This design was run with modified .lib files in place of the original ASAP7 PDK's. Gate delays, capacitances and power were changed (see the excerpt below), so these are not the results of the original ASAP7. The PDK's .lef, .gds and wire RC files are unchanged.

`src/rtl/overcooked_pkg.sv`:
```
// Shared types and screen constants for the overcooked render/control blocks.
//   xcoord_t / ycoord_t : pixel coordinate types (11-bit x, 10-bit y)
//   SCREEN_X_MAX/Y_MAX  : largest visible coordinate on each axis
//   slide_state_t       : position-controller FSM states
package overcooked_pkg;

    typedef logic [10:0] xcoord_t;
    typedef logic [9:0]  ycoord_t;

    localparam int SCREEN_X_MAX = 1023;
    localparam int SCREEN_Y_MAX = 767;

    typedef enum logic [1:0] {
        IDLE    = 2'd0,
        PENDING = 2'd1,
        SLIDE   = 2'd2
    } slide_state_t;

endpackage

```
`src/rtl/axis_stepper.sv`:
```
// One-axis slide step, purely combinational.
//   pos_in       : current committed coordinate
//   target_in    : coordinate being approached
//   next_pos_out : pos moved toward target by min(STEP, |target - pos|)
//   at_target_out: pos already equals target
module axis_stepper #(
    parameter int WIDTH = 11,
    parameter int STEP  = 4
) (
    input  logic [WIDTH-1:0] pos_in,
    input  logic [WIDTH-1:0] target_in,
    output logic [WIDTH-1:0] next_pos_out,
    output logic             at_target_out
);

    localparam logic signed [WIDTH:0] STEP_S = $signed((WIDTH+1)'(STEP));
    localparam logic [WIDTH-1:0]      STEP_U = WIDTH'(STEP);

    // One extra bit keeps the full +/- range of the difference representable.
    logic signed [WIDTH:0] diff;
    assign diff = $signed({1'b0, target_in}) - $signed({1'b0, pos_in});

    // Within one step of the target we land on it exactly, so no overshoot
    // and no wrap as long as the target itself is in range.
    always_comb begin
        next_pos_out = target_in;
        if (diff > STEP_S)
            next_pos_out = pos_in + STEP_U;
        else if (diff < -STEP_S)
            next_pos_out = pos_in - STEP_U;
    end

    assign at_target_out = (pos_in == target_in);

endmodule

```
`src/rtl/counter_slide_ctrl.sv`:
```
// Position controller for one counter-table render instance.
// Latches a placement request and commits it only on a frame tick, either as
// a single jump (snap) or as a per-frame slide, so x_out/y_out never change
// mid-frame.
//   clk_in, rst_n_in          : pixel clock, async active-low reset
//   hcount_in, vcount_in      : raster position (frame tick at 0,0)
//   req_valid/ready, req_x/y, req_snap : placement request handshake
//   x_out, y_out              : committed position to the renderer
//   moving_out                : request pending or slide in progress
//   done_out                  : one-cycle pulse with the final position
module counter_slide_ctrl
    import overcooked_pkg::*;
#(
    parameter int X_MAX  = SCREEN_X_MAX,
    parameter int Y_MAX  = SCREEN_Y_MAX,
    parameter int STEP   = 4,
    parameter int INIT_X = 0,
    parameter int INIT_Y = 0
) (
    input  logic        clk_in,
    input  logic        rst_n_in,
    input  logic [10:0] hcount_in,
    input  logic [9:0]  vcount_in,
    input  logic        req_valid_in,
    output logic        req_ready_out,
    input  logic [10:0] req_x_in,
    input  logic [9:0]  req_y_in,
    input  logic        req_snap_in,
    output logic [10:0] x_out,
    output logic [9:0]  y_out,
    output logic        moving_out,
    output logic        done_out
);

    localparam xcoord_t X_LIM = xcoord_t'(X_MAX);
    localparam ycoord_t Y_LIM = ycoord_t'(Y_MAX);
    localparam xcoord_t X_RST = xcoord_t'(INIT_X);
    localparam ycoord_t Y_RST = ycoord_t'(INIT_Y);

    slide_state_t state_q, state_d;
    xcoord_t      x_q, x_d, tx_q, tx_d, x_nxt;
    ycoord_t      y_q, y_d, ty_q, ty_d, y_nxt;
    logic         snap_q, snap_d;
    logic         done_q, done_d;
    logic         zero_q, zero_d;
    logic         x_at, y_at, tick;

    // Rising edge of "raster at (0,0)": one tick per frame even if the
    // origin is held for several cycles.
    assign zero_d = (hcount_in == 11'd0) && (vcount_in == 10'd0);
    assign tick   = zero_d && !zero_q;

    axis_stepper #(.WIDTH(11), .STEP(STEP)) u_x_step (
        .pos_in       (x_q),
        .target_in    (tx_q),
        .next_pos_out (x_nxt),
        .at_target_out(x_at)
    );

    axis_stepper #(.WIDTH(10), .STEP(STEP)) u_y_step (
        .pos_in       (y_q),
        .target_in    (ty_q),
        .next_pos_out (y_nxt),
        .at_target_out(y_at)
    );

    always_comb begin
        state_d = state_q;
        x_d     = x_q;
        y_d     = y_q;
        tx_d    = tx_q;
        ty_d    = ty_q;
        snap_d  = snap_q;
        done_d  = 1'b0;
        case (state_q)
            IDLE: begin
                if (req_valid_in) begin
                    tx_d    = (req_x_in > X_LIM) ? X_LIM : req_x_in;
                    ty_d    = (req_y_in > Y_LIM) ? Y_LIM : req_y_in;
                    snap_d  = req_snap_in;
                    state_d = PENDING;
                end
            end
            PENDING: begin
                if (tick) begin
                    if (snap_q || (x_at && y_at)) begin
                        x_d     = tx_q;
                        y_d     = ty_q;
                        done_d  = 1'b1;
                        state_d = IDLE;
                    end else begin
                        x_d = x_nxt;
                        y_d = y_nxt;
                        // A short slide can finish on its very first step.
                        if (x_nxt == tx_q && y_nxt == ty_q) begin
                            done_d  = 1'b1;
                            state_d = IDLE;
                        end else begin
                            state_d = SLIDE;
                        end
                    end
                end
            end
            SLIDE: begin
                if (tick) begin
                    x_d = x_nxt;
                    y_d = y_nxt;
                    if (x_nxt == tx_q && y_nxt == ty_q) begin
                        done_d  = 1'b1;
                        state_d = IDLE;
                    end
                end
            end
            default: state_d = IDLE;
        endcase
    end

    always_ff @(posedge clk_in or negedge rst_n_in) begin
        if (!rst_n_in) begin
            state_q <= IDLE;
            x_q     <= X_RST;
            y_q     <= Y_RST;
            tx_q    <= X_RST;
            ty_q    <= Y_RST;
            snap_q  <= 1'b0;
            done_q  <= 1'b0;
            zero_q  <= 1'b0;
        end else begin
            state_q <= state_d;
            x_q     <= x_d;
            y_q     <= y_d;
            tx_q    <= tx_d;
            ty_q    <= ty_d;
            snap_q  <= snap_d;
            done_q  <= done_d;
            zero_q  <= zero_d;
        end
    end

    assign req_ready_out = (state_q == IDLE);
    assign moving_out    = (state_q != IDLE);
    assign x_out         = x_q;
    assign y_out         = y_q;
    assign done_out      = done_q;

endmodule

```
`config.mk`:
```
export PLATFORM = asap7
export DESIGN_NAME = counter_slide_ctrl
export DESIGN_NICKNAME = d
export VERILOG_FILES = /design/src/rtl/overcooked_pkg.sv /design/src/rtl/axis_stepper.sv /design/src/rtl/counter_slide_ctrl.sv
export SDC_FILE = /design/constraint.sdc
export NUM_CORES = 1
export LEC_CHECK = 0
export BUFFER_PORTS_ARGS = -buffer_cell BUFx2_ASAP7_75t_R
export CAP_MARGIN = 40
export CORE_UTILIZATION = 52
export CORNER = TC
export DETAILED_ROUTE_END_ITERATION = 8
export HOLD_SLACK_MARGIN = 8.0
export PLACE_DENSITY = 0.79
export RECOVER_POWER = 100
export SLEW_MARGIN = 10
export SYNTH_ARGS = -nofsm -noshare
export SYNTH_HDL_FRONTEND = slang
export SYNTH_HIERARCHICAL = 1
export SYNTH_MINIMUM_KEEP_SIZE = 0
export SYNTH_SLANG_ARGS = --single-unit
export TC_NLDM_LIB_FILES = /design/modified/asap7sc7p5t_AO_RVT_TT_nldm_211120.lib /design/modified/asap7sc7p5t_INVBUF_RVT_TT_nldm_220122.lib /design/modified/asap7sc7p5t_OA_RVT_TT_nldm_211120.lib /design/modified/asap7sc7p5t_SIMPLE_RVT_TT_nldm_211120.lib /design/modified/asap7sc7p5t_SEQ_RVT_TT_nldm_220123.lib
```
`constraint.sdc`:
```
# times in ps, capacitances in fF
create_clock -name clk_in -period 2210 [get_ports clk_in]
set_input_delay 0 -clock clk_in [delete_from_list [all_inputs] [get_ports clk_in]]
set_output_delay 0 -clock clk_in [all_outputs]
set_load 0.5 [all_outputs]
```
`asap7_excerpts/config.mk`:
```
# Some lines of asap7/config.mk
# The design's config.mk overrides what is set with ?=.
export DONT_USE_CELLS          = *x1p*_ASAP7* *xp*_ASAP7*
export DONT_USE_CELLS          += SDF* ICG*
export PLACE_DENSITY ?= 0.60
export MIN_ROUTING_LAYER       ?= M2
export MIN_CLK_ROUTING_LAYER   ?= M4
export MAX_ROUTING_LAYER       ?= M7
```
`asap7_excerpts/tech.lef`:
```
# Some lines of asap7/lef/asap7_tech_1x_201209.lef
LAYER M2
  TYPE ROUTING ;
  DIRECTION HORIZONTAL ;
  WIDTH 0.018 ;
  PITCH 0.045 0.036 ;
END M2
LAYER M3
  TYPE ROUTING ;
  DIRECTION VERTICAL ;
  PITCH 0.036 ;
  WIDTH 0.018 ;
END M3
LAYER M4
  TYPE ROUTING ;
  DIRECTION HORIZONTAL ;
  PITCH 0.048 ;
  WIDTH 0.024 ;
END M4
LAYER M5
  TYPE ROUTING ;
  DIRECTION VERTICAL ;
  PITCH 0.048 ;
  WIDTH 0.024 ;
END M5
LAYER M6
  TYPE ROUTING ;
  DIRECTION HORIZONTAL ;
  PITCH 0.064 ;
  WIDTH 0.032 ;
END M6
LAYER M7
  TYPE ROUTING ;
  DIRECTION VERTICAL ;
  PITCH 0.064 ;
  WIDTH 0.032 ;
  TYPE ROUTING ;
  DIRECTION VERTICAL ;
END M7
# Some lines of asap7/lef/asap7sc7p5t_28_R_1x_220121a.lef
SITE asap7sc7p5t
  CLASS CORE ;
  SIZE 0.054 BY 0.270 ;
END asap7sc7p5t
```
`asap7_excerpts/setRC.tcl`:
```
# Some lines of asap7/setRC.tcl
# Resistance in kohm and capacitance in fF, per um of wire. Final timing uses extracted values instead.
set_layer_rc -layer M2 -resistance 4.62311E-02 -capacitance 1.84542E-01
set_layer_rc -layer M3 -resistance 3.63251E-02 -capacitance 1.53955E-01
set_layer_rc -layer M4 -resistance 2.03083E-02 -capacitance 1.89434E-01
set_layer_rc -layer M5 -resistance 1.93005E-02 -capacitance 1.71593E-01
set_layer_rc -layer M6 -resistance 1.18619E-02 -capacitance 1.76146E-01
set_layer_rc -layer M7 -resistance 1.25311E-02 -capacitance 1.47030E-01
set_wire_rc -signal -resistance 3.23151E-02 -capacitance 1.73323E-01
set_wire_rc -clock -resistance 5.13971E-02 -capacitance 1.44549E-01
```
`asap7_excerpts/modified/cells.lib`:
```
/* Modified .lib (not the original ASAP7 values) */
/* Excerpt of the modified library that the flow read. Cells: for some kinds of gate, the type with
   the most instances after synthesis of run 1. It also covers part of the worst setup path after
   layout of run 1. Delay tables are given for some arcs of that path, cut to the rows and columns
   near its slews and loads. Of an arc's conditions, only those that set its delay on the path are
   kept. The other tables are samples, cut to their first index points. Units and nominal
   conditions, the same in each file, are given once. Everything else is left out. */
/* /design/modified/asap7sc7p5t_AO_RVT_TT_nldm_211120.lib (modified) */
library (asap7sc7p5t_AO_RVT_TT_nldm_211120) {
  delay_model : table_lookup;
  capacitive_load_unit (1,ff);
  leakage_power_unit : "1pW";
  time_unit : "1ps";
  voltage_unit : "1V";
  input_threshold_pct_fall : 50;
  input_threshold_pct_rise : 50;
  nom_voltage : 0.7;
  output_threshold_pct_fall : 50;
  output_threshold_pct_rise : 50;
  slew_lower_threshold_pct_fall : 10;
  slew_lower_threshold_pct_rise : 10;
  slew_upper_threshold_pct_fall : 90;
  slew_upper_threshold_pct_rise : 90;
  lu_table_template (delay_template_7x7_x1) {
    variable_1 : input_net_transition;
    variable_2 : total_output_net_capacitance;
  }
  cell (AO21x1_ASAP7_75t_R) {
    area : 0.08748;
    leakage_power () {
      value : 139.533;
    }
    pin (Y) {
      direction : output;
      function : "(A1 * A2) + (B)";
      max_capacitance : 46.08;
    }
    pin (A1) {
      direction : input;
      capacitance : 0.461501;
    }
    pin (A2) {
      direction : input;
      capacitance : 0.473117;
    }
    pin (B) {
      direction : input;
      capacitance : 0.473712;
    }
  }
  cell (AOI211x1_ASAP7_75t_R) {
    area : 0.17496;
    pin (Y) {
      direction : output;
      function : "(!A1 * !B * !C) + (!A2 * !B * !C)";
      max_capacitance : 46.08;
      timing () {
        related_pin : "A2";
        timing_sense : negative_unate;
        timing_type : combinational;
        cell_rise (delay_template_7x7_x1) {
          index_1 ("20, 40");
          index_2 ("0.72, 1.44");
          values ( \
            "22.5791, 28.5737", \
            "26.2518, 33.1097" \
          );
        }
      }
    }
    pin (A1) {
      direction : input;
      capacitance : 0.681722;
    }
    pin (A2) {
      direction : input;
      capacitance : 0.751198;
    }
    pin (B) {
      direction : input;
      capacitance : 0.730958;
    }
    pin (C) {
      direction : input;
      capacitance : 0.800278;
    }
  }
}
/* /design/modified/asap7sc7p5t_INVBUF_RVT_TT_nldm_220122.lib (modified) */
library (asap7sc7p5t_INVBUF_RVT_TT_nldm_211120) {
  lu_table_template (delay_template_7x7_x1) {
    variable_1 : input_net_transition;
    variable_2 : total_output_net_capacitance;
  }
  cell (BUFx2_ASAP7_75t_R) {
    area : 0.0729;
    leakage_power () {
      value : 171.897;
    }
    pin (Y) {
      direction : output;
      function : "A";
      max_capacitance : 92.16;
      timing () {
        related_pin : "A";
        timing_sense : positive_unate;
        timing_type : combinational;
        cell_rise (delay_template_7x7_x1) {
          index_1 ("5, 10");
          index_2 ("1.44, 2.88");
          values ( \
            "16.2821, 19.47", \
            "17.9913, 21.1121" \
          );
        }
      }
    }
    pin (A) {
      direction : input;
      capacitance : 0.443452;
    }
  }
  cell (INVx1_ASAP7_75t_R) {
    area : 0.04374;
    leakage_power () {
      value : 63.9485;
    }
    pin (Y) {
      direction : output;
      function : "!A";
      max_capacitance : 46.08;
      timing () {
        related_pin : "A";
        timing_sense : negative_unate;
        timing_type : combinational;
        cell_fall (delay_template_7x7_x1) {
          index_1 ("160, 320");
          index_2 ("2.88, 5.76");
          values ( \
            "58.5625, 84.1214", \
            "77.3323, 112.633" \
          );
        }
      }
    }
    pin (A) {
      direction : input;
      capacitance : 0.787309;
    }
  }
}
/* /design/modified/asap7sc7p5t_OA_RVT_TT_nldm_211120.lib (modified) */
library (asap7sc7p5t_OA_RVT_TT_nldm_211120) {
  lu_table_template (delay_template_7x7_x1) {
    variable_1 : input_net_transition;
    variable_2 : total_output_net_capacitance;
  }
  cell (OA211x2_ASAP7_75t_R) {
    area : 0.11664;
    pin (Y) {
      direction : output;
      function : "(A1 * B * C) + (A2 * B * C)";
      max_capacitance : 92.16;
      timing () {
        related_pin : "C";
        timing_sense : positive_unate;
        timing_type : combinational;
        when : "(A1 * A2 * B)";
        cell_fall (delay_template_7x7_x1) {
          index_1 ("80, 160");
          index_2 ("2.88, 5.76");
          values ( \
            "76.4127, 83.649", \
            "102.027, 109.978" \
          );
        }
      }
    }
    pin (A1) {
      direction : input;
      capacitance : 0.590591;
    }
    pin (A2) {
      direction : input;
      capacitance : 0.625459;
    }
    pin (B) {
      direction : input;
      capacitance : 0.476513;
    }
    pin (C) {
      direction : input;
      capacitance : 0.489389;
    }
  }
  cell (OA21x2_ASAP7_75t_R) {
    area : 0.10206;
    leakage_power () {
      value : 209.83;
    }
    pin (Y) {
      direction : output;
      function : "(A1 * B) + (A2 * B)";
      max_capacitance : 92.16;
    }
    pin (A1) {
      direction : input;
      capacitance : 0.671168;
    }
    pin (A2) {
      direction : input;
      capacitance : 0.707718;
    }
    pin (B) {
      direction : input;
      capacitance : 0.692911;
    }
  }
}
/* /design/modified/asap7sc7p5t_SIMPLE_RVT_TT_nldm_211120.lib (modified) */
library (asap7sc7p5t_SIMPLE_RVT_TT_nldm_211120) {
  lu_table_template (delay_template_7x7_x1) {
    variable_1 : input_net_transition;
    variable_2 : total_output_net_capacitance;
  }
  power_lut_template (power_template_7x7_x1) {
    variable_1 : input_transition_time;
    variable_2 : total_output_net_capacitance;
  }
  cell (AND3x1_ASAP7_75t_R) {
    area : 0.08748;
    leakage_power () {
      value : 172.3;
    }
    pin (Y) {
      direction : output;
      function : "(A * B * C)";
      max_capacitance : 46.08;
    }
    pin (A) {
      direction : input;
      capacitance : 0.719501;
    }
    pin (B) {
      direction : input;
      capacitance : 0.674678;
    }
    pin (C) {
      direction : input;
      capacitance : 0.673794;
    }
  }
  cell (AND4x1_ASAP7_75t_R) {
    area : 0.10206;
    pin (Y) {
      direction : output;
      function : "(A * B * C * D)";
      max_capacitance : 46.08;
      timing () {
        related_pin : "D";
        timing_sense : positive_unate;
        timing_type : combinational;
        cell_fall (delay_template_7x7_x1) {
          index_1 ("10, 20");
          index_2 ("2.88, 5.76");
          values ( \
            "29.3011, 40.2566", \
            "33.4797, 44.4251" \
          );
        }
      }
    }
    pin (A) {
      direction : input;
      capacitance : 0.725436;
    }
    pin (B) {
      direction : input;
      capacitance : 0.674076;
    }
    pin (C) {
      direction : input;
      capacitance : 0.670151;
    }
    pin (D) {
      direction : input;
      capacitance : 0.69269;
    }
  }
  cell (MAJx2_ASAP7_75t_R) {
    area : 0.13122;
    leakage_power () {
      value : 180.91;
    }
    pin (Y) {
      direction : output;
      function : "(A * B) + (A * C) + (B * C)";
      max_capacitance : 92.16;
      timing () {
        related_pin : "A";
        timing_sense : positive_unate;
        timing_type : combinational;
        cell_rise (delay_template_7x7_x1) {
          index_1 ("5, 10, 20");
          index_2 ("1.44, 2.88");
          values ( \
            "27.0401, 31.8382", \
            "28.8807, 33.6693", \
            "32.9169, 37.6868" \
          );
        }
      }
    }
    pin (A) {
      direction : input;
      capacitance : 0.60957;
    }
    pin (B) {
      direction : input;
      capacitance : 1.15026;
    }
    pin (C) {
      direction : input;
      capacitance : 0.97819;
    }
  }
  cell (NAND2x1_ASAP7_75t_R) {
    area : 0.08748;
    leakage_power () {
      value : 115.869;
    }
    pin (Y) {
      direction : output;
      function : "(!A) + (!B)";
      max_capacitance : 46.08;
      timing () {
        related_pin : "A";
        timing_sense : negative_unate;
        timing_type : combinational;
        cell_fall (delay_template_7x7_x1) {
          index_1 ("160, 320");
          index_2 ("1.44, 2.88, 5.76, 11.52");
          values ( \
            "41.1435, 56.449, 80.2678, 117.195", \
            "46.8881, 68.9344, 102.213, 151.232" \
          );
        }
      }
      internal_power () {
        related_pin : "B";
        rise_power (power_template_7x7_x1) {
          index_1 ("5, 10, 20");
          index_2 ("0.72, 1.44");
          values ( \
            "0.381973, 0.397168", \
            "0.366946, 0.378851", \
            "0.35208, 0.361138" \
          );
        }
      }
    }
    pin (A) {
      direction : input;
      capacitance : 0.930772;
    }
    pin (B) {
      direction : input;
      capacitance : 0.930911;
    }
  }
  cell (NOR2x1_ASAP7_75t_R) {
    area : 0.08748;
    leakage_power () {
      value : 67.2915;
    }
    pin (Y) {
      direction : output;
      function : "(!A * !B)";
      max_capacitance : 46.08;
      timing () {
        related_pin : "A";
        timing_sense : negative_unate;
        timing_type : combinational;
        cell_rise (delay_template_7x7_x1) {
          index_1 ("5, 10, 20");
          index_2 ("0.72, 1.44");
          values ( \
            "9.68598, 12.614", \
            "11.2552, 14.2064", \
            "13.7466, 17.0305" \
          );
        }
      }
    }
    pin (A) {
      direction : input;
      capacitance : 0.831129;
    }
    pin (B) {
      direction : input;
      capacitance : 0.844259;
    }
  }
  cell (OR3x1_ASAP7_75t_R) {
    area : 0.08748;
    leakage_power () {
      value : 88.9079;
    }
    pin (Y) {
      direction : output;
      function : "(A) + (B) + (C)";
      max_capacitance : 46.08;
    }
    pin (A) {
      direction : input;
      capacitance : 0.603339;
    }
    pin (B) {
      direction : input;
      capacitance : 0.564123;
    }
    pin (C) {
      direction : input;
      capacitance : 0.564415;
    }
  }
  cell (OR5x2_ASAP7_75t_R) {
    area : 0.13122;
    pin (Y) {
      direction : output;
      function : "(A) + (B) + (C) + (D) + (E)";
      max_capacitance : 92.16;
      timing () {
        related_pin : "A";
        timing_sense : positive_unate;
        timing_type : combinational;
        cell_fall (delay_template_7x7_x1) {
          index_1 ("20, 40");
          index_2 ("2.88, 5.76");
          values ( \
            "60.2475, 69.105", \
            "65.5899, 74.4522" \
          );
        }
      }
    }
    pin (A) {
      direction : input;
      capacitance : 0.527447;
    }
    pin (B) {
      direction : input;
      capacitance : 0.478868;
    }
    pin (C) {
      direction : input;
      capacitance : 0.476987;
    }
    pin (D) {
      direction : input;
      capacitance : 0.478535;
    }
    pin (E) {
      direction : input;
      capacitance : 0.516317;
    }
  }
  cell (TIEHIx1_ASAP7_75t_R) {
    area : 0.04374;
    leakage_power () {
      value : 0.89437;
    }
    pin (H) {
      direction : output;
      function : "1";
    }
  }
  cell (XNOR2x2_ASAP7_75t_R) {
    area : 0.16038;
    leakage_power () {
      value : 342.979;
    }
    pin (Y) {
      direction : output;
      function : "(A * B) + (!A * !B)";
      max_capacitance : 92.16;
      timing () {
        related_pin : "B";
        timing_sense : positive_unate;
        timing_type : combinational;
        when : "A";
        cell_fall (delay_template_7x7_x1) {
          index_1 ("10, 20");
          index_2 ("1.44, 2.88, 5.76");
          values ( \
            "27.941, 31.635, 37.6788", \
            "30.4182, 34.1187, 40.159" \
          );
        }
      }
      internal_power () {
        related_pin : "B";
        when : "!A";
        rise_power (power_template_7x7_x1) {
          index_1 ("5, 10, 20");
          index_2 ("1.44, 2.88, 5.76");
          values ( \
            "0.66598, 0.676639, 0.687114", \
            "0.660596, 0.670813, 0.680904", \
            "0.652667, 0.662884, 0.67355" \
          );
        }
      }
    }
    pin (A) {
      direction : input;
      capacitance : 1.06992;
    }
    pin (B) {
      direction : input;
      capacitance : 1.03438;
    }
  }
}
/* /design/modified/asap7sc7p5t_SEQ_RVT_TT_nldm_220123.lib (modified) */
library (asap7sc7p5t_SEQ_RVT_TT_nldm_220123) {
  lu_table_template (delay_template_7x7) {
    variable_1 : input_net_transition;
    variable_2 : total_output_net_capacitance;
  }
  power_lut_template (passive_power_template_7x1) {
    variable_1 : input_transition_time;
  }
  cell (DFFASRHQNx1_ASAP7_75t_R) {
    area : 0.37908;
    leakage_power () {
      value : 424.176;
    }
    pin (QN) {
      direction : output;
      function : "IQN";
      max_capacitance : 46.08;
      timing () {
        related_pin : "CLK";
        timing_sense : non_unate;
        timing_type : rising_edge;
        cell_fall (delay_template_7x7) {
          index_1 ("20, 40, 80");
          index_2 ("0.72, 1.44, 2.88, 5.76");
          values ( \
            "57.9591, 63.8491, 73.0293, 86.5951", \
            "63.6736, 69.5707, 78.7536, 92.3235", \
            "71.9545, 77.8711, 87.0566, 100.63" \
          );
        }
      }
    }
    pin (CLK) {
      direction : input;
      capacitance : 0.536963;
      internal_power () {
        when : "(!D * !RESETN * !SETN * !QN)";
        rise_power (passive_power_template_7x1) {
          index_1 ("5, 10, 20");
          values ( \
            "0.315077, 0.311647, 0.305889" \
          );
        }
      }
    }
    pin (D) {
      direction : input;
      capacitance : 0.651548;
    }
    pin (RESETN) {
      direction : input;
      capacitance : 0.858156;
    }
    pin (SETN) {
      direction : input;
      capacitance : 1.25216;
    }
    ff (IQN,IQNN) {
      clear : "!SETN";
      clocked_on : "CLK";
      next_state : "!D";
      preset : "!RESETN";
    }
  }
}
```
Results with the modified .lib:
Yosys cells after proc, flatten, opt, wreduce, memory -nomap -nowiden
Index checks and enable logic that the tools add are counted.

storage, ports and cells
  register bits = 47
  bits of input ports = 46
  word-level logic and storage cells = 70
  output and inout port bits = 24

operators by class
  order comparisons = 6
  add/subtract/negate cells = 6
  multiplexer cells = 26
  reductions and logical operators = 14
  eq/ne operators = 10

operators with widths
  operator                                                                number
  11-bit 2-to-1 mux                                                       6
  10-bit 2-to-1 mux                                                       6
  11-bit equality test                                                    2
  11-bit one-hot mux with 2 select lines                                  1
  10-bit equality test                                                    2
  10-bit one-hot mux with 2 select lines                                  1
  12-bit by 4-bit > comparator with 1-bit output, second input constant   1
  12-bit by 3-bit < comparator with 1-bit output, second input constant   1
  2-bit 2-to-1 mux                                                        6
  11-bit by 11-bit subtractor with 12-bit output                          1
  11-bit by 3-bit adder with 11-bit output, second input constant         1
  11-bit by 10-bit > comparator with 1-bit output, second input constant  1
  11-bit by 4-bit > comparator with 1-bit output, second input constant   1
  11-bit logical NOT                                                      1
  11-bit by 3-bit < comparator with 1-bit output, second input constant   1
  10-bit by 10-bit subtractor with 11-bit output                          1
  11-bit by 3-bit subtractor with 11-bit output, second input constant    1
  10-bit by 3-bit adder with 10-bit output, second input constant         1
  10-bit > comparator, second input constant                              1
  10-bit logical NOT                                                      1
  10-bit by 3-bit subtractor with 10-bit output, second input constant    1
  2-bit != test, second input constant                                    4
  2-bit one-hot mux with 3 select lines                                   1
  1-bit logical AND                                                       4
  other kinds (11)                                                        15

Longest topological paths before layout
Gate-level depths: netlist of run 1.

  depth after elaboration = 10
  depth in mapped cells = 19
  depth with buffers taken out = 15

Modules after synthesis
Netlist of run 1, hierarchy kept.

by module, submodules not included
  module                   seq. area each (um^2)  cells each  area each (um^2)  instances
  counter_slide_ctrl       17.438                 293         40.314            1
  axis_stepper (u_y_step)  0.000                  232         25.923            1
  axis_stepper (u_x_step)  0.000                  221         24.611            1

Least setup slack after synthesis of run 1
Ideal clock, no wire load.

  kind = reg-to-reg
  from = register tx_q[5]
  to = register done_q (netlist: done_out)
  library setup time = 25.4 ps
  cell stages (with the launch flop) = 18
  required time = 2184.6 ps
  data arrival time = 698.2 ps
  path slack = 1486.4 ps
  period minus slack after synthesis = 723.6 ps
  path buffers = 2
  cells stage by stage = DFFASRHQNx1 INVx1 XNOR2x1 AND3x1 AND2x2 AOI221x1 NAND2x1 AND5x1 AO21x1 BUFx6f AND2x2 AO221x1 BUFx2 XNOR2x2 OR4x1 OR4x1 OR4x1 AOI211x1

on the way
  word-level cells in the longest chain between the ends = 10
  elaborated cells on any way between the ends = 15
  classes of those cells = 1 x add/sub; 2 x order compare; 2 x eq/ne; 7 x mux; 3 x reduce/logical

ends and longest elaborated chain
  item                                                RTL line                                             source
  start: declaration                                  counter_slide_ctrl.sv:41                             xcoord_t x_q, x_d, tx_q, tx_d, x_nxt;
  start signal: assignment                            counter_slide_ctrl.sv:132                            tx_q <= tx_d;
  11-bit by 11-bit subtractor with 12-bit output (*)  axis_stepper.sv:21                                   assign diff = $signed({1'b0, target_in}) - $signed({1'b0, pos_in});
  12-bit by 3-bit < comparator with 1-bit output      axis_stepper.sv:29                                   else if (diff < -STEP_S)
  11-bit 2-to-1 mux                                   axis_stepper.sv:29
  11-bit 2-to-1 mux (*)                               axis_stepper.sv:27                                   if (diff > STEP_S)
  net x_nxt[3]                                        counter_slide_ctrl.sv:41
  11-bit equality test (*)                            counter_slide_ctrl.sv:95, counter_slide_ctrl.sv:108
  1-bit logical AND (*)                               counter_slide_ctrl.sv:95, counter_slide_ctrl.sv:108
  1-bit 2-to-1 mux (*)                                counter_slide_ctrl.sv:95, counter_slide_ctrl.sv:108
  1-bit 2-to-1 mux                                    counter_slide_ctrl.sv:86                             if (snap_q || (x_at && y_at)) begin
  1-bit 2-to-1 mux                                    counter_slide_ctrl.sv:85                             if (tick) begin
  1-bit one-hot mux with 2 select lines (*)           counter_slide_ctrl.sv:75                             case (state_q)
  net done_d                                          counter_slide_ctrl.sv:44                             logic done_q, done_d;
  end signal: assignment                              counter_slide_ctrl.sv:135                            done_q <= done_d;
  end: declaration                                    counter_slide_ctrl.sv:44

Mark *: on every way through the listed nets, which the timed path passes. The rest lies on a longest branch.
A chain may end at the register's enable or synchronous reset.

Final worst setup path of run 1
  from = register y_q[2] (netlist: y_out[2])
  to = register done_q (netlist: done_out)

on the way
  word-level cells in the longest chain between the ends = 10
  elaborated cells on any way between the ends = 17
  classes of those cells = 3 x add/sub; 2 x order compare; 2 x eq/ne; 7 x mux; 3 x reduce/logical

ends and longest elaborated chain
  item                                            RTL line                                             source
  start: declaration                              counter_slide_ctrl.sv:42                             ycoord_t y_q, y_d, ty_q, ty_d, y_nxt;
  start signal: assignment                        counter_slide_ctrl.sv:131                            y_q <= y_d;
  10-bit by 10-bit subtractor with 11-bit output  axis_stepper.sv:21
  11-bit by 3-bit < comparator with 1-bit output  axis_stepper.sv:29
  10-bit 2-to-1 mux                               axis_stepper.sv:29
  10-bit 2-to-1 mux (*)                           axis_stepper.sv:27
  net y_nxt[8]                                    counter_slide_ctrl.sv:42
  10-bit equality test (*)                        counter_slide_ctrl.sv:95, counter_slide_ctrl.sv:108
  1-bit logical AND (*)                           counter_slide_ctrl.sv:95, counter_slide_ctrl.sv:108
  1-bit 2-to-1 mux (*)                            counter_slide_ctrl.sv:95, counter_slide_ctrl.sv:108
  1-bit 2-to-1 mux                                counter_slide_ctrl.sv:86
  1-bit 2-to-1 mux                                counter_slide_ctrl.sv:85
  1-bit one-hot mux with 2 select lines (*)       counter_slide_ctrl.sv:75
  net done_d                                      counter_slide_ctrl.sv:44

Marked as above.

Use of the excerpt's cells after synthesis of run 1
cells by type
  cell type                      number  area of all instances (um^2)
  INVx1                          80      3.499
  NAND2x1                        73      6.386
  OA21x2                         53      5.409
  DFFASRHQNx1                    46      17.438
  AND3x1                         45      3.937
  XNOR2x2                        44      7.057
  OR3x1                          43      3.762
  AO21x1                         29      2.537
  BUFx2                          28      2.041
  OA211x2                        13      1.516
  NOR2x1                         12      1.050
  AOI211x1                       11      1.925
  MAJx2                          11      1.443
  AND4x1                         7       0.714
  OR5x2                          1       0.131
  TIEHIx1                        1       0.044
  types not in the excerpt (32)  249     31.959
  total                          746     90.848

Worst setup path after layout of run 1, arc by arc
Loads are pin plus wire capacitance. Wire resistance can move a delay away from a plain table lookup.

launch
  kind = reg-to-reg
  launch clock arrival = 55.8 ps

arcs
  cell type    pins       edge in and out  wire delay to the input (ps)  input transition (ps)  load (fF)  arc delay (ps)
  DFFASRHQNx1  CLK -> QN  rise -> fall     0.0                           28.5                   1.78       68.4
  INVx1        A -> Y     fall -> rise     0.1                           30.9                   13.77      89.2
  INVx1        A -> Y     rise -> fall     0.3                           170.6                  5.60       84.2
  OA211x2      C -> Y     fall -> fall     0.5                           101.1                  4.09       86.2
  OA21x2       A2 -> Y    fall -> fall     0.4                           30.9                   2.52       38.2
  OR5x1        C -> Y     fall -> fall     0.1                           17.3                   0.95       51.3
  AND4x1       D -> Y     fall -> fall     0.1                           19.3                   3.56       35.5
  OR5x2        A -> Y     fall -> fall     0.5                           32.8                   3.29       64.8
  NAND2x1      B -> Y     fall -> rise     0.3                           29.9                   11.29      97.7
  NAND2x1      A -> Y     rise -> fall     0.7                           181.3                  3.30       61.7
  OA221x2      B1 -> Y    fall -> fall     0.2                           77.5                   2.22       56.4
  XNOR2x2      B -> Y     fall -> fall     0.3                           19.5                   0.64       28.2
  OR4x1        D -> Y     fall -> fall     0.0                           10.1                   0.84       41.8
  OR5x1        A -> Y     fall -> fall     0.1                           16.0                   0.61       41.6
  OR4x1        C -> Y     fall -> fall     0.0                           16.4                   1.96       48.7
  AOI211x1     A2 -> Y    fall -> rise     0.2                           25.4                   0.78       24.1

end of the path
  data arrival time = 977.6 ps
  required time = 2247.1 ps
  path slack = 1269.5 ps

Results with the modified .lib:
==> results_dict.tcl, run 1 <==
set metrics [dict create \
    comb_power_share_pct 20.2 \
    yosys.area_share.adder_pct 1.59 \
    grt_pass1_vias 6446 \
    avgViaCountPerCell 7.63 \
    wl_mm 2.00 \
    cts_sinks 46 \
    start_kind "register" \
    p_seq_share_pct 41.7 \
    p_per_area_nw_per_um2 475 \
    cp_cell_sequence "INVx1 -> INVx1 -> OA211x2 -> OA21x2 -> OR5x1 -> AND4x1 -> OR5x2 -> NAND2x1 -> NAND2x1 -> OA221x2 -> XNOR2x2 -> OR4x1 -> OR5x1 -> OR4x1 -> AOI211x1" \
    r2r-start "y_out[2]" \
    startpoint "y_out[2]" \
    min_from "vcount_in[3]" \
    ys_top_cells_by_area "DFFASRHQNx1, XNOR2x2, NAND2x1" \
    final.min_clock_period_ps 941 \
    cp.required_ps 2247 \
    final.fill_count 898 \
    gp_congestion 0.605 \
    p_sw_share_pct 28.5 \
    intPower_mw 0.0339 \
    synth_top_area_share_pct 19.2 \
    dp_hpwl_mm 1.52 \
    grt_pass1_wl_mm 3.17 \
    initial_core_util_pct 53.2 \
    fmax_ghz 1.06 \
    cp-end-kind "register" \
    dieHeight_um 15.2 \
    drc 0 \
    cts_buffers 5 \
    dr_total_vias 7441 \
    slowest_delay_ps 98 \
    nets 924 \
    cts_setup_buffers 0 \
    arrival_ps 978 \
    finClkSkew_ps 4.28 \
    core_sq_um 171 \
    p_clk_share_pct 38.1 \
    synth_ff_type "DFFASRHQNx1" \
    drt_iter0_drc 251 \
    grt_overflow 0 \
    synth_compound_gate_area_share_pct 29.1 \
    ant_nets 0 \
    outcome "finished clean" \
    crit_slowest_cell "NAND2x1" \
    h-tree-depth 2 \
    drive_above_1_share_pct 41.1 \
    yosysMostFrequentCell "INVx1" \
    maxCapViolCount 0 \
    placementRows 48 \
    grt_usage_pct 10.4 \
    synth_top_area_cell "DFFASRHQNx1" \
    ys_seq_area_share_pct 19.2 \
    hold_buffers 61 \
    clkTransAtPathRegs_ps 28 \
    ys_ff_latch 46 \
    p_switching_mw 0.0136 \
    slew_headroom_pct 23.8 \
    die_area_sq_um 232 \
    post_cts_resized 0 \
    cp_max_fo 17 \
    clockBufferDepth 2 \
    path_class "register to register" \
    yosysWarnings 34 \
    syn-instance-count 746 \
    synthArstFlopShare_pct 100 \
    power_mw 0.0476 \
    avgSynthCellArea_sq_um 0.122 \
    power.leakage_nw 125 \
    clk_latency_ps 57 \
    hp-class "input port to register" \
    port_buffers 69 \
    maxSlewViolCount 0 \
    fin_setup_tns_ps 0 \
    synthXorXnorAreaFrac_pct 9.76 \
    ys_types 48 \
    die_w_um 15.2 \
    syn_area_sq_um 90.8 \
    root_buffer "BUFx4" \
    synth_comb_area_leader "simple AND/OR/NAND/NOR gates" \
    finalCritPeriodShare_pct 42.6 \
    rsz0062_at_grt "no" \
    worst_pin_slew_ps 244 \
    n_antenna_cell 0 \
    yosys.area_share.simple_pct 29.3 \
    setup_violations 0 \
    postLayoutCoreUtil_pct 58.7 \
    synthTopCellsByCount "INVx1, NAND2x1, OA21x2, DFFASRHQNx1, AND3x1" \
    cts_tree "built" \
    wl_per_cell_um 2.05 \
    area_growth_pct 10.3 \
    vdd_drop_max_v 0.000309 \
    boundaryPins 70 \
    drt_pre_antenna_iters 4 \
    grt_start_max_net_pins 47 \
    hold_viol 0 \
]
-- state kept, by name, summed over array words and instances, names as in the netlist --
name	cells
x_out	11
tx_q	10
ty_q	10
y_out	10
state_q	2
done_out	1
snap_q	1
zero_q	1
-- worst paths after layout --
kind	end	slack, ps	cells past startpoint
setup / recovery	done_out	1269	15
hold / removal	done_out	11	4
setup reg to reg	done_out	1269	15
hold reg to reg	x_out[0]	82	2
max in group asynchronous	state_q[0]	2138	4
min in group asynchronous	y_out[7]	19	4
-- cells by family (layout without fill, tap and decap cells) --
| kind of cell | after synthesis | count (layout) |
|---|---|---|
| AO/OA/AOI/OAI | 206 | 206 |
| XOR/XNOR | 55 | 55 |
| adder cells (fa/ha/maj) | 11 | 11 |
| buffers and inverters | 144 | 230 |
| flip-flops | 46 | 46 |
| other | 2 | 49 |
| AND/OR/NAND/NOR | 282 | 282 |
-- stage by stage --
stage / instance area, sq um / setup WS (ps) / instances / hold slack (ps)
3_3_place_gp: 95.0 / 1348 / 905 / 31.5
4_1_cts: 100 / 1316 / 974 / 8.40
6_report: 100 / 1269 / 975 / 10.6
5_1_grt: 100 / 1238 / 975 / 11.0
3_5_place_dp: 95.0 / 1322 / 905 / 31.9
2_1_floorplan: 92.9 / 1486 / 793 / -21.4
-- final cells by class --
cell class | instances | area (sq um) | area share [%]
clock inverter | 3 | 0.233 | 0.233
clock buffer | 5 | 0.510 | 0.509
multi-input combinational | 554 | 63.3 | 63.2
tie | 49 | 2.14 | 2.14
sequential | 46 | 17.4 | 17.4
tap | 96 | 2.80 | 2.79
inverter | 88 | 3.95 | 3.94
timing repair buffer | 134 | 9.80 | 9.78
-- layout by cell type (no fill, tap or decap), types with 8 or more instances in the layout --
| cell type | instances |
|---|---|
| OA211x2 | 13 |
| INVx1 | 82 |
| NAND2x1 | 74 |
| XNOR2x2 | 44 |
| DFFASRHQNx1 | 46 |
| XOR2x2 | 8 |
| AO21x1 | 30 |
| OR4x1 | 23 |
| NOR2x1 | 12 |
| AND5x1 | 9 |
| BUFx2 | 132 |
| AOI21x1 | 13 |
| AOI211x1 | 11 |
| TIEHIx1 | 46 |
| AO31x2 | 9 |
| OA21x2 | 53 |
| OR3x1 | 43 |
| MAJx2 | 11 |
| AO221x1 | 10 |
| AND2x2 | 38 |
| OR5x1 | 9 |
| OAI21x1 | 26 |
| OR2x2 | 8 |
| AND3x1 | 45 |
-- worst max-delay path, delay by kind of cell (launching register included) --
kind	cells	cell delay, ps
AO/OA/AOI/OAI	4	205
XOR/XNOR	1	28
buffers and inverters	2	173
flip-flops	1	68
AND/OR/NAND/NOR	8	443
-- power by group through the flow --
stage | logic [mW] | clock network (mW) | registers [mW]
floorplan | 0.00466 | 0 | 0.0205
global placement | 0.00731 | 0 | 0.0206
detailed placement | 0.00734 | 0 | 0.0206
CTS | 0.00946 | 0.0182 | 0.0199
global route | 0.00997 | 0.0190 | 0.0198
finish | 0.00962 | 0.0181 | 0.0199
-- per-layer routing --
layer  track usage, %  wire length [um]  up-vias
M6                  0                 0        0
M4               3.16               295       21
M7                  0                 0        -
M1                  -                 -     2828
M5               1.02                19        0
M3               19.4               912      562
M2               27.3               769     4030
(Power assumes the default switching activity.)
==> run 2: changes to the inputs <==
--- a/config.mk
+++ b/config.mk
@@ -11,7 +11,7 @@
 export CORNER = TC
 export DETAILED_ROUTE_END_ITERATION = 8
 export HOLD_SLACK_MARGIN = 8.0
-export PLACE_DENSITY = 0.79
+export PLACE_DENSITY = 0.82
 export RECOVER_POWER = 100
 export SLEW_MARGIN = 10
 export SYNTH_ARGS = -nofsm -noshare
==> constraint.sdc (replaced) <==
# times in ps, capacitances in fF
create_clock -name clk_in -period 780 [get_ports clk_in]
set_input_delay 0 -clock clk_in [delete_from_list [all_inputs] [get_ports clk_in]]
set_output_delay 0 -clock clk_in [all_outputs]
set_load 0.5 [all_outputs]
Results with the modified .lib:
==> run 2 against run 1 <==
Clock-buffer cell count grew 1. First-iteration DRC count fell by 31%. Global-route usage up 0.18 points. Clock power grew to 3.1 times the previous value. Core utilization increased by 2.4 points. Sequential cell count unchanged. Non-clock buffer count is 44 higher. Critical path type unchanged. Largest power group is now clock.
==> results_dict.tcl, run 2 (same netlist as run 1, synthesis figures left out) <==
set metrics [dict create \
    drt_pre_antenna_iters 4 \
    nets 968 \
    startpoint "tx_q[4]" \
    h-tree-depth 2 \
    slowest_delay_ps 76 \
    die_area_sq_um 232 \
    grtUsagem2_pct 27.0 \
    rsz0062_at_grt "no" \
    cts_sinks 46 \
    crit_slowest_cell "DFFASRHQNx1" \
    worst_pin_slew_ps 252 \
    clkTransAtPathRegs_ps 28 \
    final_common_cell "BUFx2" \
    route.m3.wl_um 960 \
    setup_violations 0 \
    finalCritPeriodShare_pct 97.3 \
    n_antenna_cell 0 \
    boundaryPins 70 \
    grt_pass1_wl_mm 3.25 \
    wl_mm 2.01 \
    seq_area_sq_um 17.4 \
    outcome "finished clean" \
    core_sq_um 171 \
    avgViaCountPerCell 7.38 \
    wl_per_cell_um 1.97 \
    hp-class "input port to asynchronous set/reset pin" \
    power.leakage_nw 137 \
    fmax_ghz 1.32 \
    area_growth_pct 14.8 \
    grt_start_max_net_pins 47 \
    dr_total_vias 7513 \
    layout_common_cells "BUFx2, INVx1, NAND2x1, OA21x2" \
    grtUsagem3_pct 20.8 \
    drc 0 \
    timing.hold.ws_ps 1.60 \
    die_w_um 15.2 \
    finClkSkew_ps 4.54 \
    root_buffer "BUFx4" \
    grt_usage_pct 10.6 \
    grt_busiest_layer "M2" \
    path_class "register to register" \
    start_kind "register" \
    placementRows 48 \
    p_per_area_nw_per_um2 1340 \
    wl_m4_um 284 \
    arrival_ps 794 \
    fin_setup_tns_ps 0 \
    cp.required_ps 815 \
    clk_latency_ps 56 \
    vdd_drop_max_v 0.00127 \
    r2r-start "tx_q[4]" \
    largest_reg_flops 11 \
    cp-end-kind "register" \
    grtUsagem4_pct 2.92 \
    slew_headroom_pct 21.4 \
    dp_hpwl_mm 1.59 \
    final.fill_count 918 \
    maxCapViolCount 0 \
    gp_congestion 0.588 \
    initial_core_util_pct 53.2 \
    cts_tree "built" \
    final.min_clock_period_ps 759 \
    clockBufferDepth 2 \
    m2Wirelength_um 747 \
    drt_iter0_drc 174 \
    cts_buffers 5 \
    grt_overflow 0 \
    drive_above_1_share_pct 44.7 \
    cp_max_fo 10 \
    r2r_slack_ps 21 \
    dieHeight_um 15.2 \
    maxSlewViolCount 0 \
    port_buffers 69 \
    postLayoutCoreUtil_pct 61.1 \
    grt_pass1_vias 6699 \
    multiInputGateArea_sq_um 63.5 \
    ant_nets 0 \
    cp_cell_sequence "INVx1 -> XNOR2x1 -> AND2x4 -> AO32x2 -> OR3x1 -> AOI211x1 -> AND5x1 -> AO21x1 -> BUFx2 -> AND3x1 -> AO21x1 -> XNOR2x2 -> OR4x1 -> OR5x1 -> OR4x1 -> AOI211x1" \
    hold_viol 0 \
]
## run 2: cell type report
class | count | share of cell area [%]
tie cells | 49 | 2.06
clock buffers | 6 | 0.685
clock inverters | 1 | 0.0699
inverters | 88 | 3.86
multi-input cells | 554 | 60.9
flip-flops and latches | 46 | 16.7
repair buffers | 178 | 13.0
well taps | 96 | 2.68
## run 2: metrics by stage
stage	worst slack (ps)	power (mW)	area, sq um	cells
final	21.1	0.140	104	1018
after global routing	0.974	0.143	104	1018
after floorplan	56.4	0.0712	92.9	793
after CTS	5.22	0.140	104	1014
after detailed placement	10.3	0.0794	98.9	949
after global placement	18.8	0.0794	98.9	949
## run 2: path summary, 6_finish.rpt
kind	cells after the start	to
min in group clk_in	4	done_out
hold reg to reg	2	x_out[5]
setup / recovery	16	done_out
max in group asynchronous	3	snap_q
setup reg to reg	16	done_out
hold / removal	3	y_out[6]
## run 2: worst max-delay path, delay by kind of cell (launching register included)
kind            cells  cell delay (ps)
compound gates      5              194
flops               1               76
buf+inv             2               73
simple gates        7              304
xor+xnor            2               84
## run 2: power breakdown
part | internal, mW | switching (mW) | leakage (nW) | total (mW)
clock network | 0.0315 | 0.0250 | 1.23 | 0.0565
logic | 0.0160 | 0.0110 | 124 | 0.0271
registers | 0.0563 | 0.000000434 | 11.7 | 0.0563
total | 0.104 | 0.0360 | 137 | 0.140
## run 2: metal layers
layer / share of wire (%) / vias to the layer above
M3: 48 / 538
M1: - / 2917
M7: 0 / -
M2: 37 / 4035
M5: 0.80 / 0
M6: 0 / 0
M4: 14 / 23
## run 2: what timing repair did
item | CTS | global route
hold endpoints to repair | 69 | 0
setup endpoints to repair | 0 | 2
setup buffers | 0 | 4
resized for setup | 0 | 6
hold buffers | 58 | 0
==> run 3: changes to the inputs <==
--- a/config.mk
+++ b/config.mk
@@ -10,7 +10,7 @@
 export CORE_UTILIZATION = 52
 export CORNER = TC
 export DETAILED_ROUTE_END_ITERATION = 8
-export HOLD_SLACK_MARGIN = 8.0
+export HOLD_SLACK_MARGIN = 2.0
 export PLACE_DENSITY = 0.82
 export RECOVER_POWER = 100
 export SLEW_MARGIN = 10
Results with the modified .lib:
==> run 3 against run 2 <==
The flow now finishes with violations (negative hold slack). Die area unchanged. First-iteration DRC count down 14%. Sequential cell count unchanged. Core utilization down 0.85 points. Combinational power down 6%. Critical endpoint unchanged. Largest cell class unchanged. Highest routed layer unchanged.
==> results_dict.tcl, run 3 (same netlist as run 1, synthesis figures left out) <==
set metrics [dict create \
    dp_hpwl_mm 1.59 \
    multiInputGateArea_sq_um 63.5 \
    placementRows 48 \
    grt_pass1_wl_mm 3.21 \
    root_buffer "BUFx4" \
    clockBufferDepth 2 \
    grt_usage_pct 10.5 \
    die_area_sq_um 232 \
    grt_start_max_net_pins 43 \
    cp_num_cells 16 \
    fmax_ghz 1.32 \
    finalCritPeriodShare_pct 97.3 \
    finClkSkew_ps 4.72 \
    power.leakage_nw 135 \
    port_buffers 69 \
    slowest_delay_ps 76 \
    gp_congestion 0.588 \
    rsz0062_at_grt "no" \
    hold_viol 2 \
    grt_overflow 0 \
    vdd_drop_max_v 0.00126 \
    nets 948 \
    layout_common_cells "BUFx2, INVx1, NAND2x1, OA21x2" \
    crit_family "simple AND/OR/NAND/NOR gates" \
    violations "negative hold slack" \
    maxSlewViolCount 0 \
    r2r-start "tx_q[4]" \
    setup_violations 0 \
    worst_pin_slew_ps 247 \
    cp_max_fo 10 \
    crit_buf_inv 2 \
    boundaryPins 70 \
    dieHeight_um 15.2 \
    cp-end-kind "register" \
    drc 0 \
    n_antenna_cell 0 \
    outcome "complete, but fails checks" \
    wl_per_cell_um 2.01 \
    fin_setup_tns_ps 0 \
    final_common_cell "BUFx2" \
    cts_sinks 46 \
    path_class "register to register" \
    drt_pre_antenna_iters 4 \
    avgViaCountPerCell 7.45 \
    r2r-end "done_out" \
    cts_buffers 5 \
    drt_iter0_drc 149 \
    initial_core_util_pct 53.2 \
    wl_mm 2.01 \
    hp-class "input port to asynchronous set/reset pin" \
    area_growth_pct 13.2 \
    cp.required_ps 815 \
    largest_reg_flops 11 \
    timing.hold.ws_ps -1.24 \
    seq_area_sq_um 17.4 \
    maxCapViolCount 0 \
    final.fill_count 922 \
    die_w_um 15.2 \
    h-tree-depth 2 \
    clkTransAtPathRegs_ps 29 \
    cp_cell_sequence "INVx1 -> XNOR2x1 -> AND2x4 -> AO32x2 -> OR3x1 -> AOI211x1 -> AND5x1 -> AO21x1 -> BUFx2 -> AND3x1 -> AO21x1 -> XNOR2x2 -> OR4x1 -> OR5x1 -> OR4x1 -> AOI211x1" \
    start_kind "register" \
    cts_tree "built" \
    final.min_clock_period_ps 759 \
    dr_total_vias 7438 \
    arrival_ps 793 \
    core_sq_um 171 \
    grt_pass1_vias 6541 \
    ant_nets 0 \
    crit_slowest_cell "DFFASRHQNx1" \
    slew_headroom_pct 22.7 \
    p_per_area_nw_per_um2 1350 \
    r2r_cells 16 \
    clk_latency_ps 57 \
    r2r_slack_ps 21 \
    drive_above_1_share_pct 43.5 \
]
-- run 3: worst max path at each step --
stage | startpoint | to | slack [ps]
2_1_floorplan | tx_q[5] | done_out | 56
3_3_place_gp | tx_q[4] | done_out | 19
3_5_place_dp | tx_q[4] | done_out | 10
4_1_cts | tx_q[4] | done_out | 5
5_1_grt | tx_q[0] | done_out | 1
6_report | tx_q[4] | done_out | 21
-- run 3: layout make-up --
type / count / area share [%]
Inverter: 88 / 3.91
Tap cell: 96 / 2.72
Clock buffer: 6 / 0.695
Timing Repair Buffer: 158 / 11.8
Clock inverter: 1 / 0.0709
Multi-Input combinational cell: 554 / 61.7
Tie cell: 49 / 2.08
Sequential cell: 46 / 17.0
-- run 3: worst min-delay path: stages --
cell and delay [ps]:
BUFx2 12, BUFx2 15, BUFx2 64
-- run 3: metrics by stage --
stage	area (sq um)	cells	setup slack, ps	total power [mW]	utilization, %
2_1_floorplan	92.9	793	56.4	0.0712	-
3_3_place_gp	98.9	949	18.8	0.0794	57.9
3_5_place_dp	98.9	949	10.3	0.0794	57.9
4_1_cts	102	991	5.22	0.138	59.9
5_1_grt	103	998	1.47	0.142	60.2
6_report	103	998	21.4	0.138	60.2
-- run 3: power breakdown --
group,switching [mW],internal (mW)
logic,0.0108,0.0145
clock network,0.0252,0.0315
registers,0.000000430,0.0562
-- run 3: repair_timing --
action	4_1_cts	5_1_grt
gates resized for setup	0	6
setup buffers	0	4
endpoints found under the setup margin	0	2
hold buffers	35	3
endpoints found under the hold margin	68	3
-- run 3: per-layer routing --
layer | wire (um) | track usage [%] | vias up
M1 | - | - | 2877
M2 | 769 | 26.7 | 4035
M3 | 958 | 20.6 | 499
M4 | 265 | 2.92 | 27
M5 | 14 | 0.715 | 0
M6 | 0 | 0 | 0
M7 | 0 | 0 | -
